--- src/rtl/alarm_pkg.sv ---
// Shared definitions for the alarm melody sequencer: state encoding,
// note half-period constants and the melody ROM contents.
package alarm_pkg;

  localparam int ROM_W = 20;
  localparam int HP_W  = 17;

  typedef logic [1:0] state_t;

  localparam state_t ST_IDLE   = 2'd0;
  localparam state_t ST_PLAY   = 2'd1;
  localparam state_t ST_GAP    = 2'd2;
  localparam state_t ST_SNOOZE = 2'd3;

  localparam logic [HP_W-1:0] HP_A4   = 17'd113636;
  localparam logic [HP_W-1:0] HP_C5   = 17'd95556;
  localparam logic [HP_W-1:0] HP_E5   = 17'd75842;
  localparam logic [HP_W-1:0] HP_G5   = 17'd63776;
  localparam logic [HP_W-1:0] HP_REST = 17'd0;

  // Each entry is {half_period, beats}; a zero half-period is a rest.
  localparam logic [ROM_W-1:0] MELODY [8] = '{
    {HP_C5,   3'd2},
    {HP_E5,   3'd2},
    {HP_G5,   3'd2},
    {HP_REST, 3'd1},
    {HP_G5,   3'd1},
    {HP_E5,   3'd1},
    {HP_C5,   3'd2},
    {HP_REST, 3'd1}
  };

endpackage

--- src/rtl/melody_rom.sv ---
// Combinational melody lookup; kept separate so the tune can be swapped
// without touching the sequencer.
module melody_rom
  import alarm_pkg::*;
(
  input  logic [2:0]       idx_i,
  output logic [ROM_W-1:0] entry_o
);

  assign entry_o = MELODY[idx_i];

endmodule

--- src/rtl/alarm_melody_sequencer.sv ---
// Steps through the melody ROM on an alarm, producing a registered tone
// enable and half-period word for the square-wave tone stage.
module alarm_melody_sequencer
  import alarm_pkg::*;
#(
  parameter int unsigned BEAT_CYCLES  = 25_000_000,
  parameter int unsigned GAP_CYCLES   = 2_500_000,
  parameter int unsigned SNOOZE_BEATS = 1200,
  parameter int unsigned REPEATS      = 60
) (
  input  logic            CLK100MHZ,
  input  logic            reset,
  input  logic            alarm_trigger,
  input  logic            snooze,
  input  logic            stop,
  output logic            tone_en,
  output logic [HP_W-1:0] note_half_period,
  output logic [2:0]      note_idx,
  output logic            active,
  output logic            snoozing,
  output logic            done
);

  localparam int CNT_W  = $clog2(7 * BEAT_CYCLES);
  localparam int BEAT_W = (SNOOZE_BEATS > 1) ? $clog2(SNOOZE_BEATS) : 1;
  localparam int LOOP_W = (REPEATS > 2) ? $clog2(REPEATS) : 1;

  localparam logic [CNT_W-1:0]  GAP_LAST    = CNT_W'(GAP_CYCLES - 1);
  localparam logic [CNT_W-1:0]  BEAT_LAST   = CNT_W'(BEAT_CYCLES - 1);
  localparam logic [BEAT_W-1:0] SNOOZE_LAST = BEAT_W'(SNOOZE_BEATS - 1);
  localparam logic [LOOP_W-1:0] LOOP_LAST   = LOOP_W'((REPEATS > 0) ? REPEATS - 1 : 0);

  state_t            state_q, state_d;
  logic [2:0]        idx_q, idx_d;
  logic [LOOP_W-1:0] loop_q, loop_d;
  logic [CNT_W-1:0]  cnt_q, cnt_d;
  logic [BEAT_W-1:0] beat_q, beat_d;
  logic [CNT_W-1:0]  play_last_q, play_last_d;
  logic              tone_en_q, tone_en_d;
  logic [HP_W-1:0]   hp_q, hp_d;
  logic              done_q, done_d;
  logic [ROM_W-1:0]  next_entry;
  logic [31:0]       play_len;

  // Outputs are registered, so the ROM is read at the note about to be shown.
  melody_rom u_rom (
    .idx_i   (idx_d),
    .entry_o (next_entry)
  );

  always_comb begin
    state_d = state_q;
    idx_d   = idx_q;
    loop_d  = loop_q;
    done_d  = 1'b0;

    case (state_q)
      ST_IDLE: begin
        if (alarm_trigger) begin
          state_d = ST_PLAY;
          idx_d   = 3'd0;
          loop_d  = '0;
        end
      end
      ST_PLAY: begin
        if (cnt_q == play_last_q) state_d = ST_GAP;
      end
      ST_GAP: begin
        if (cnt_q == GAP_LAST) begin
          if (idx_q != 3'd7) begin
            state_d = ST_PLAY;
            idx_d   = idx_q + 3'd1;
          end else if (REPEATS == 0 || loop_q < LOOP_LAST) begin
            state_d = ST_PLAY;
            idx_d   = 3'd0;
            if (REPEATS != 0) loop_d = loop_q + 1'b1;
          end else begin
            state_d = ST_IDLE;
            idx_d   = 3'd0;
            loop_d  = '0;
            done_d  = 1'b1;
          end
        end
      end
      default: begin
        if (cnt_q == BEAT_LAST && beat_q == SNOOZE_LAST) begin
          state_d = ST_PLAY;
          idx_d   = 3'd0;
          loop_d  = '0;
        end
      end
    endcase

    if ((state_q == ST_PLAY || state_q == ST_GAP) && snooze) begin
      state_d = ST_SNOOZE;
      idx_d   = 3'd0;
      loop_d  = '0;
      done_d  = 1'b0;
    end

    if (stop) begin
      state_d = ST_IDLE;
      idx_d   = 3'd0;
      loop_d  = '0;
      done_d  = 1'b0;
    end

    // Counters restart on every state entry; snooze rolls cycles into beats.
    if (state_d != state_q || state_q == ST_IDLE) begin
      cnt_d  = '0;
      beat_d = '0;
    end else if (state_q == ST_SNOOZE && cnt_q == BEAT_LAST) begin
      cnt_d  = '0;
      beat_d = beat_q + 1'b1;
    end else begin
      cnt_d  = cnt_q + 1'b1;
      beat_d = beat_q;
    end

    play_len    = 32'(next_entry[2:0]) * BEAT_CYCLES;
    play_last_d = CNT_W'(play_len - 32'd1);

    tone_en_d = (state_d == ST_PLAY) && (next_entry[ROM_W-1:3] != '0);
    hp_d      = (state_d == ST_PLAY || state_d == ST_GAP) ? next_entry[ROM_W-1:3] : '0;
  end

  always_ff @(posedge CLK100MHZ) begin
    if (reset) begin
      state_q     <= ST_IDLE;
      idx_q       <= 3'd0;
      loop_q      <= '0;
      cnt_q       <= '0;
      beat_q      <= '0;
      play_last_q <= '0;
      tone_en_q   <= 1'b0;
      hp_q        <= '0;
      done_q      <= 1'b0;
    end else begin
      state_q     <= state_d;
      idx_q       <= idx_d;
      loop_q      <= loop_d;
      cnt_q       <= cnt_d;
      beat_q      <= beat_d;
      play_last_q <= play_last_d;
      tone_en_q   <= tone_en_d;
      hp_q        <= hp_d;
      done_q      <= done_d;
    end
  end

  assign tone_en          = tone_en_q;
  assign note_half_period = hp_q;
  assign note_idx         = idx_q;
  assign active           = (state_q == ST_PLAY) || (state_q == ST_GAP);
  assign snoozing         = (state_q == ST_SNOOZE);
  assign done             = done_q;

endmodule

--- config.mk ---
export PLATFORM = asap7
export DESIGN_NAME = alarm_melody_sequencer
export DESIGN_NICKNAME = d
export VERILOG_FILES = /design/src/rtl/alarm_pkg.sv /design/src/rtl/melody_rom.sv /design/src/rtl/alarm_melody_sequencer.sv
export SDC_FILE = /design/constraint.sdc
export NUM_CORES = 1
export LEC_CHECK = 0
export BUFFER_PORTS_ARGS = -buffer_cell BUFx2_ASAP7_75t_R
export CORE_MARGIN = 2
export CORE_UTILIZATION = 45
export CORNER = BC
export DETAILED_ROUTE_END_ITERATION = 10
export GPL_ROUTABILITY_DRIVEN = 0
export PLACE_DENSITY = 0.71
export SYNTH_ARGS = -nofsm -noshare
export SYNTH_HDL_FRONTEND = slang
export SYNTH_SLANG_ARGS = --single-unit
--- constraint.sdc ---
# times in ps, capacitances in fF
create_clock -name CLK100MHZ -period 390 [get_ports CLK100MHZ]
set_input_delay 0 -clock CLK100MHZ [delete_from_list [all_inputs] [get_ports CLK100MHZ]]
set_output_delay 0 -clock CLK100MHZ [all_outputs]
set_load 3 [all_outputs]
# [Yosys cells after proc, flatten, opt, wreduce, memory -nomap -nowiden]
# Memory sizes are Yosys's and may differ from the RTL's.
# Index checks and enable logic that the tools add are counted.
# W data, S select, Z words.
[totals] n_memories=1 inputBits=5 ff_bits=97 wordCells=78 latch_bits=0 mem_bits_ro=160 out_inout_bits=24 mem_bits_rw=0
[memory_table] name="(no name shown)" depth=8 word_bits=20 rd=1 rd_ports_with_merged_regs=0 wr=0 line="melody_rom.sv:10" rtl="assign entry_o = MELODY[idx_i];"
[classes] n_addsub=5 n_eq_ne=14 n_reduce_logical=16 n_lt_le_gt_ge=2 shifts=0 bitwise=5 n_mux=25 div_mod_pow=0 multipliers=1
[ops] cell="$mux W20" count=2
[ops] cell="$mux W6" count=5
[ops] cell="$add A28 B1 Y28 const B" count=1
[ops] cell="$eq A28 B22 Y1 const B" count=1
[ops] cell="$eq A28 B25 Y1 const B" count=1
[ops] cell="$eq A28 B28 Y1" count=1
[ops] cell="$sub A28 B1 Y28 const B" count=1
[ops] cell="$mul A3 B19 Y22 const B" count=1
[ops] cell="$mux W3" count=6
[ops] cell="$pmux W6 S3" count=1
[ops] cell="$reduce_bool A17 Y1" count=1
[ops] cell="$mux W2" count=6
[ops] cell="$add A11 B1 Y11 const B" count=1
[ops] cell="$eq A11 B11 Y1 const B" count=1
[ops] cell="$pmux W3 S3" count=1
[ops] cell="$add A6 B1 Y6 const B" count=1
[ops] cell="$eq A2 B2 Y1 const B" count=3
[ops] cell="$lt A6 B6 Y1 const B" count=1
[ops] cell="$ne A2 B2 Y1 const B" count=3
[ops] cell="$pmux W2 S3" count=1
[ops] cell="$reduce_or A3 Y1" count=2
[ops] cell="$reduce_or A6 Y1" count=1
[ops] cell="$reduce_and A5 Y1" count=1
[ops] cell="$eq A2 B1 Y1 const B" count=2
[ops] cell="12 further kinds" count=23

# [Depth between registers and ports, before layout]
# Gate-level depths: netlist (run 1).
[logic_depth] word_depth=12 mapped_depth=12 mapped_depth_nobuf=8

# [Cells and area by module]
# Synthesis (run 1) repeated with hierarchy kept, for this count alone.
[unflattened] hier_cells=488 area_unflattened_um2=62.169
[modules_own_cells] module="alarm_melody_sequencer" area_each_um2=59.793 seq_area_each_um2=24.494 n_inst=1 cells_per_inst=462
[modules_own_cells] module="melody_rom" area_each_um2=2.377 seq_area_each_um2=0.000 n_inst=1 cells_per_inst=26

# [Worst setup path after synthesis (run 1)]
# Ideal clock, no wire load.
[synth_timing] kind="reg-to-reg" startpoint="register cnt_q[5]" endpoint="register cnt_q[27]" slack_ps=73.8 arrival_ps=301.2 setup_time_ps=15.0 t_required_ps=375.0 stages_incl_launch_ff=11 synth_period_minus_slack_ps=316.2 cell_sequence="DFFHQNx1 -> BUFx3 -> OR3x1 -> OR3x1 -> OR4x1 -> OR4x1 -> BUFx3 -> OR3x1 -> OR4x1 -> XOR2x2 -> AND2x2"
[synth_via] elab_chain_len=9 elab_cells_between_ends=15 cone_classes="1 x add/sub; 4 x eq/ne; 6 x mux; 4 x reduce/logical"
[synth_lines] element="from (decl)" line="alarm_melody_sequencer.sv:36" rtl="logic [CNT_W-1:0] cnt_q, cnt_d;"
[synth_lines] element="from (signal assigned)" line="alarm_melody_sequencer.sv:142" rtl="cnt_q <= cnt_d;"
[synth_lines] element="$eq A28 B25 Y1" line="alarm_melody_sequencer.sv:86, alarm_melody_sequencer.sv:112"
[synth_lines] element="$logic_and A1 B1 Y1" line="alarm_melody_sequencer.sv:86" rtl="if (cnt_q == BEAT_LAST && beat_q == SNOOZE_LAST) begin"
[synth_lines] element="$mux W2" line="alarm_melody_sequencer.sv:86"
[synth_lines] element="$pmux W2 S3" line="alarm_melody_sequencer.sv:57" rtl="case (state_q)"
[synth_lines] element="$mux W2" line="alarm_melody_sequencer.sv:94" rtl="if ((state_q == ST_PLAY || state_q == ST_GAP) && snooze) begin"
[synth_lines] element="$mux W2" line="alarm_melody_sequencer.sv:101" rtl="if (stop) begin"
[synth_lines] element="$ne A2 B2 Y1" line="alarm_melody_sequencer.sv:109" rtl="if (state_d != state_q || state_q == ST_IDLE) begin"
[synth_lines] element="$logic_or A1 B1 Y1" line="alarm_melody_sequencer.sv:109"
[synth_lines] element="$reduce_or A3 Y1 (no line)"
# Parallel ways exist; a longest one is shown, timed or not.
# A chain may end at the register's enable or synchronous reset.

# [Final worst setup path (run 1)]
[layout_timing] startpoint="register cnt_q[1]" endpoint="register cnt_q[27]"
# The elaborated chain is that of the path after synthesis.

==> impl_metrics.ini, run 1 <==
[routing]
drc = 0
wire_per_inst_um = 1.810
antenna_left = 0
dr.pass1.iters = 2
routed_wl_um = 932
via_count = 3575
viasPerCell = 6.942
drt_iter0_markers = 88

[timing]
tns_ps = 0
period_share_pct = 88.08
setup_viol = 0
fin_skew_ps = 3.106
max_freq_ghz = 2.911
hold_viol = 0
rsz0062_at_grt = no
drv_slew = 0
slew_headroom_pct = 76.58
fin_crit_ps = 343.5
tightest_slew_ps = 74.95

[grt]
grt_pass1_vias = 3226
grt_usage_pct = 5.244
grt_max_degree = 15
grt_pass1_wl_mm = 1.511
grt_overflow_total = 0

[run]
maxCapViolCount = 0

[critical_path]
cp-start-kind = flip-flop
crit_path_end_kind = flip-flop
cp.required_ps = 429
path_max_fanout = 11
worstSetupPathType = reg2reg
cp.arrival_ps = 383
r2r_cells = 8

[synth]
ys_types = 36
synth_flop_cell = DFFHQNx1
synthCells = 416
syn_area_um2 = 52.05
synth-seq-area-share_pct = 34.73
yosys.area.top_type_share_pct = 34.73
yosysWarnings = 1
yosysTopAreaCell = DFFHQNx1
synthArstFlopShare_pct = 0
avgSynthCellArea_um2 = 0.1251
synth_seq_cells = 62
synth_area_leaders = DFFHQNx1 35%, AND3x1 7.4%, AND2x2 4.4%

[cells_and_area]
drive_gt1_share_pct = 28.60
syn_to_final_growth_pct = 8.486
fin_util_pct = 50.16
fin_nets = 437
diodes = 0
instances_no_fill = 515
mostFrequentLayoutCells = 62 x DFFHQNx1, 44 x AND3x1, 42 x INVx1
mostFrequentLayoutCell = DFFHQNx1
design_area_um2 = 56.47

[placement]
dp_cells = 490
numPortBuffers = 23
dpl.hpwl_um = 710
place_area_um2 = 53.77

[floorplan]
die_h_um = 14.75
die-area_um2 = 217.7
ioPinCount = 29
rows = 39
core-area_um2 = 112.6
initial_core_util_pct = 46.23
die_w_um = 14.75

[run_status]
status = finished clean

[min_path]
holdPathStages = 5
hold_class = in2reg

[clock_tree]
htreeDepth = 3
cts_tree = built
cts-root-buf = BUFx4
cts_buffer_depth = 2
clk_latency_ps = 47
cts-resized-gates = 0
clkSinkCount = 62
postCtsSetupBuffers = 0
cts_buffers = 9
clkTransAtPathRegs_ps = 17

[power]
p_leak_nw = 34.42
vdd_drop_max_mv = 5.362
p_total_w = 0.0004983
p_per_area_nw_per_um2 = 8825
## worst paths after layout
| path | from | endpoint | slack, ps |
|---|---|---|---|
| min | reset | done | 4 |
| min reg2reg | beat_q[2] | beat_q[2] | 48 |
| max reg2reg | cnt_q[1] | cnt_q[27] | 46 |
| max | cnt_q[1] | cnt_q[27] | 46 |
## power breakdown
group	total (W)	internal (W)	switching, W
sequential	0.000244	0.000242	0.00000240
clock	0.000215	0.000115	0.000100
combinational	0.0000389	0.0000170	0.0000219
total	0.000498	0.000374	0.000125
## cell usage after synthesis (all sizes together) (7+ instances only)
| master | count |
|---|---|
| OR2 | 8 |
| AND3 | 44 |
| NOR2 | 20 |
| OR3 | 23 |
| INV | 42 |
| XOR2 | 12 |
| NAND2 | 24 |
| BUF | 36 |
| AO21 | 13 |
| OA21 | 7 |
| OR4 | 15 |
| OAI21 | 15 |
| OR5 | 7 |
| XNOR2 | 9 |
| AND5 | 9 |
| DFFHQN | 62 |
| AND2 | 27 |
| AND4 | 11 |
## layer usage
layer	vias to the layer above	part of all wire, %	wire length (µm)	global-route usage (%)
M1	1449	-	-	-
M7	-	0	0	0
M3	197	48	446	10.26
M2	1906	41	386	12.13
M6	0	0	0	0
M5	2	2.4	22	1.634
M4	21	8.2	76	1.450
## through the flow
stage / hold WS [ps] / worst slack, ps
2_1_floorplan: 3.602 / 73.81
3_3_place_gp: 19.64 / 49.48
3_5_place_dp: 20.77 / 46.18
4_1_cts: 1.799 / 48.72
5_1_grt: 4.200 / 36.31
6_report: 3.518 / 46.48
## registers in the layout, summed over array words and instances (netlist names)
signal            count
beat_q               11
play_last_q           3
tone_en               1
note_half_period      7
done                  1
loop_q                6
cnt_q                28
state_q               2
note_idx              3
## layout make-up
type | count | area (µm²)
repair buffers | 37 | 2.829
well taps | 78 | 2.274
multi-input cells | 275 | 29.19
fillers | 550 | 56.12
inverters | 42 | 1.837
tie cells | 5 | 0.2187
flip-flops and latches | 62 | 18.08
clock buffers | 11 | 1.589
clock inverters | 5 | 0.4520
## cell families after synthesis
logic type | share of synthesized area [%]
compound gates | 13.47
xor+xnor | 6.499
buf+inv | 9.104
flops | 34.73
other cells | 0.08403
simple gates | 36.11
## timing repair
action                                  CTS  global route
endpoints found under the setup margin    0             0
endpoints found under the hold margin     9             0
hold buffers                              9             0
## worst max-delay path, cell delays in order, from the launching register on
cell      delay [ps]
DFFHQNx1          54
OR4x1             57
OR3x1             43
OR4x1             41
OR4x1             33
OR3x1             32
OR4x1             33
XOR2x2            26
AND2x2            14
Power figures use the tool's default switching activity.
==> inputs of run 2 (changes only) <==
--- a/config.mk
+++ b/config.mk
@@ -6,7 +6,6 @@
 export NUM_CORES = 1
 export LEC_CHECK = 0
 export BUFFER_PORTS_ARGS = -buffer_cell BUFx2_ASAP7_75t_R
-export CORE_MARGIN = 2
 export CORE_UTILIZATION = 45
 export CORNER = BC
 export DETAILED_ROUTE_END_ITERATION = 10
==> impl_metrics.ini, run 2 (same netlist as run 1, synthesis figures left out) <==
[floorplan]
die_w_um = 12.75
die-area_um2 = 162.7
initial_core_util_pct = 46.23
rows = 39
die_h_um = 12.75
core-area_um2 = 112.6
ioPinCount = 29

[critical_path]
crit_top_cell = OR4x1
max_stage_delay_ps = 58
r2r_slack_ps = 45
worstPathCellList = OR4x1 > OR3x1 > OR4x1 > OR4x1 > OR3x1 > OR4x1 > XOR2x2 > AND2x2
cp.required_ps = 428
r2r-start = cnt_q[0]
cp.arrival_ps = 383
crit_path_end_kind = flip-flop
cp_slowest_cell = OR4x1
cp-startpoint = cnt_q[0]
path_max_fanout = 11
r2r_cells = 8
cp-start-kind = flip-flop
reg2reg_to = cnt_q[27]
crit_end = cnt_q[27]
worstSetupPathType = reg2reg

[timing]
hold_viol = 0
period_share_pct = 88.58
tns_ps = 0
slew_headroom_pct = 71.84
fin_skew_ps = 3.736
max_freq_ghz = 2.895
rsz0062_at_grt = no
fin_crit_ps = 345.5
setup_viol = 0
tightest_slew_ps = 90.12
setup_slack_ps = 44.55
drv_slew = 0

[clock_tree]
cts_buffers = 9
clkSinkCount = 62
htreeDepth = 3
cts_tree = built
cts-root-buf = BUFx4
clkTransAtPathRegs_ps = 15
cts_buffer_depth = 2
clk_latency_ps = 47

[routing]
routed_wl_um = 901
drc = 0
drt_iter0_markers = 107
antenna_left = 0
via_count = 3500
wire_per_inst_um = 1.767
viasPerCell = 6.863
dr.pass1.iters = 3

[cells_and_area]
diodes = 0
mostFrequentLayoutCell = DFFHQNx1
syn_to_final_growth_pct = 8.515
drive_gt1_share_pct = 27.78
largest_register_ffs = 28
mostFrequentLayoutCells = 62 x DFFHQNx1, 44 x AND3x1, 42 x INVx1
largest-register = cnt_q
design_area_um2 = 56.48
fin_nets = 434

[power]
p_per_area_nw_per_um2 = 9449
power_switching_w = 0.0001115
p_comb_share_pct = 7.0
p_total_w = 0.0005337
swShare_pct = 20.89
clkPwrFrac_pct = 47.0
power.internal_w = 0.0004222
vdd_drop_max_mv = 5.342
p_leak_nw = 34.29
p_seq_share_pct = 46.1

[run]
maxCapViolCount = 0

[grt]
grt_pass1_wl_mm = 1.458
grt_overflow_total = 0
grt_max_degree = 19
grt_usage_pct = 6.798
grt_pass1_vias = 3161

[placement]
numPortBuffers = 23
pre_cts_ws_ps = 43.62
dpl.hpwl_um = 675
place_area_um2 = 53.45

[min_path]
hold_class = in2reg

[run_status]
status = finished clean
[run 2: changes by cell type in the layout (fill, tap and decap cells not counted)]
cell    delta
BUFx4f     +1
INVx3      -2
BUFx6f     -1
BUFx3      -2
BUFx24     +1
BUFx12     +1
INVx5      -3
[run 2: worst min path at each step]
stage | from | endpoint | slack, ps | cells after the start
floorplan | stop | state_q[1] | 4 | 2
global placement | reset | play_last_q[11] | 20 | 2
detailed placement | reset | play_last_q[11] | 20 | 2
CTS | reset | play_last_q[5] | 3 | 4
global route | reset | play_last_q[5] | 4 | 4
finish | reset | play_last_q[5] | 4 | 4
[run 2: metrics by stage]
stage | std cells | hold slack (ps) | util [%]
finish | 510 | 4.020 | 50.17
CTS | 510 | 3.010 | 50.17
floorplan | 420 | 3.602 | -
global placement | 487 | 19.70 | 47.47
global route | 510 | 4.225 | 50.17
detailed placement | 487 | 19.62 | 47.47
[run 2: cell type report]
| type | instances | area (µm²) |
|---|---|---|
| flip-flops and latches | 62 | 18.08 |
| fillers | 534 | 56.10 |
| multi-input cells | 275 | 29.19 |
| well taps | 78 | 2.274 |
| repair buffers | 34 | 2.508 |
| inverters | 42 | 1.837 |
| clock buffers | 14 | 2.377 |
| tie cells | 5 | 0.2187 |
[run 2: repair_timing]
item,4_1_cts,5_1_grt
hold buffers,9,0
endpoints found under the hold margin,9,0
setup buffers,0,0
setup endpoints to repair,0,0
gates resized for setup,0,0
[run 2: metal layers]
| layer | part of all wire [%] | GRT usage [%] | routed length (µm) |
|---|---|---|---|
| M2 | 40 | 15.90 | 363 |
| M3 | 49 | 13.47 | 441 |
| M4 | 9.1 | 2.210 | 82 |
| M5 | 1.4 | 1.605 | 13 |
| M6 | 0 | 0 | 0 |
| M7 | 0 | 0 | 0 |
[run 2: power by group through the flow]
stage	Sequential (W)	Clock, W	Combinational [W]
after floorplan	0.000252	0	0.0000332
after global placement	0.000254	0	0.0000352
after detailed placement	0.000254	0	0.0000355
after CTS	0.000246	0.000253	0.0000372
after global routing	0.000246	0.000261	0.0000389
final	0.000246	0.000251	0.0000371
[run 2: critical path: cells and delay by family (launching register included)]
family	cells	cell delay, ps
and+or+nand+nor	7	252
DFF	1	56
xor gates and xnor gates	1	26
==> inputs of run 3 (changes only) <==
--- a/config.mk
+++ b/config.mk
@@ -10,7 +10,7 @@
 export CORNER = BC
 export DETAILED_ROUTE_END_ITERATION = 10
 export GPL_ROUTABILITY_DRIVEN = 0
-export PLACE_DENSITY = 0.71
+export PLACE_DENSITY = 0.66
 export SYNTH_ARGS = -nofsm -noshare
 export SYNTH_HDL_FRONTEND = slang
 export SYNTH_SLANG_ARGS = --single-unit
==> impl_metrics.ini, run 3 (same netlist as run 1, synthesis figures left out) <==
[grt]
grt_max_degree = 14
grt_overflow_total = 0
grt_pass1_wl_mm = 1.525
grt_pass1_vias = 3289
grt_usage_pct = 7.062

[min_path]
min_to = state_q[1]
hold_class = in2reg
min_from = snooze
holdPathStages = 5

[critical_path]
path_delay_family = simple AND/OR/NAND/NOR gates
cp-start-kind = flip-flop
crit_path_end_kind = flip-flop
cp.arrival_ps = 380
r2r-start = cnt_q[1]
critPathBufInv = 0
path_max_fanout = 11
r2r_slack_ps = 48
crit_top_cell = OR4x1
worstSetupPathType = reg2reg
reg2reg_to = cnt_q[27]
worstPathCellList = OR4x1 > OR3x1 > OR4x1 > OR4x1 > OR3x1 > OR4x1 > XOR2x2 > AND2x2
cp.required_ps = 428
max_stage_delay_ps = 57
cp_slowest_cell = OR4x1
r2r_cells = 8

[routing]
viasPerCell = 6.786
wire_per_inst_um = 1.790
dr.pass1.iters = 4
routed_wl_um = 922
antenna_left = 0
via_count = 3495
drt_iter0_markers = 79
drc = 0

[run]
maxCapViolCount = 0

[timing]
slew_headroom_pct = 77.81
hold_viol = 0
period_share_pct = 87.65
drv_slew = 0
tightest_slew_ps = 71.02
fin_skew_ps = 3.125
fin_crit_ps = 341.8
tns_ps = 0
rsz0062_at_grt = no
setup_viol = 0
max_freq_ghz = 2.925

[floorplan]
core-area_um2 = 112.6
die-area_um2 = 162.7
die_h_um = 12.75
die_w_um = 12.75
initial_core_util_pct = 46.23
rows = 39
ioPinCount = 29

[clock_tree]
cts-root-buf = BUFx4
htreeDepth = 3
cts_buffers = 9
clkSinkCount = 62
clkTransAtPathRegs_ps = 16
cts_tree = built
postCtsSetupBuffers = 0
cts_hold_buf = 9
cts-resized-gates = 0
clk_latency_ps = 46
cts_buffer_depth = 2

[cells_and_area]
multi_input_area_um2 = 29.19
regArea_um2 = 18.08
instances_no_fill = 515
largest-register = cnt_q
nFillCells = 574
largest_register_ffs = 28
fin_nets = 437
diodes = 0
drive_gt1_share_pct = 28.60
mostFrequentLayoutCells = 62 x DFFHQNx1, 44 x AND3x1, 42 x INVx1
syn_to_final_growth_pct = 8.627
mostFrequentLayoutCell = DFFHQNx1

[power]
vdd_drop_max_mv = 3.705
p_per_area_nw_per_um2 = 8945
p_leak_nw = 34.43

[placement]
dpl.hpwl_um = 689.4
numPortBuffers = 23
dp_cells = 490

[run_status]
status = finished clean
-- run 3: metrics by stage --
step	cell area (µm²)	hold slack (ps)	util (%)	total power [W]	setup WS, ps
finish	56.54	5.418	50.22	0.0005058	48.16
global route	56.54	5.274	50.22	0.0005179	39.38
CTS	56.54	3.436	50.22	0.0005088	50.45
detailed placement	53.77	20.20	47.76	0.0002907	46.25
global placement	53.77	19.75	47.76	0.0002906	49.60
floorplan	52.23	3.602	-	0.0002856	73.81
-- run 3: power breakdown --
group | internal [W] | switching, W
logic | 0.0000172 | 0.0000218
clock network | 0.000134 | 0.0000874
registers | 0.000242 | 0.00000283
-- run 3: area by class of cell --
class | count | area share [%]
well taps | 78 | 4.023
clock inverters | 1 | 0.1289
repair buffers | 37 | 5.003
multi-input cells | 275 | 51.62
flip-flops and latches | 62 | 31.98
inverters | 42 | 3.249
clock buffers | 15 | 3.610
tie cells | 5 | 0.3868
-- run 3: worst max path at each step --
stage	start	end	slack, ps	depth (start not counted)
2_1_floorplan	cnt_q[5]	cnt_q[27]	74	10
3_3_place_gp	cnt_q[1]	cnt_q[27]	50	8
3_5_place_dp	cnt_q[1]	cnt_q[27]	46	8
4_1_cts	cnt_q[1]	cnt_q[27]	50	8
5_1_grt	cnt_q[1]	cnt_q[12]	39	9
6_report	cnt_q[1]	cnt_q[27]	48	8
-- run 3: worst reg2reg max path: stages, from the launching register on --
cell and delay, ps:
DFFHQNx1 53, OR4x1 57, OR3x1 45, OR4x1 41, OR4x1 33, OR3x1 33
OR4x1 34, XOR2x2 26, AND2x2 14
-- run 3: layer usage --
metal  track usage (%)  routed length [µm]  vias up
M2               16.27                 382     1878
M1                   -                   -     1449
M5               1.856                  16        0
M3               14.24                 451      150
M7                   0                   0        -
M4               2.089                  71       18
M6                   0                   0        0
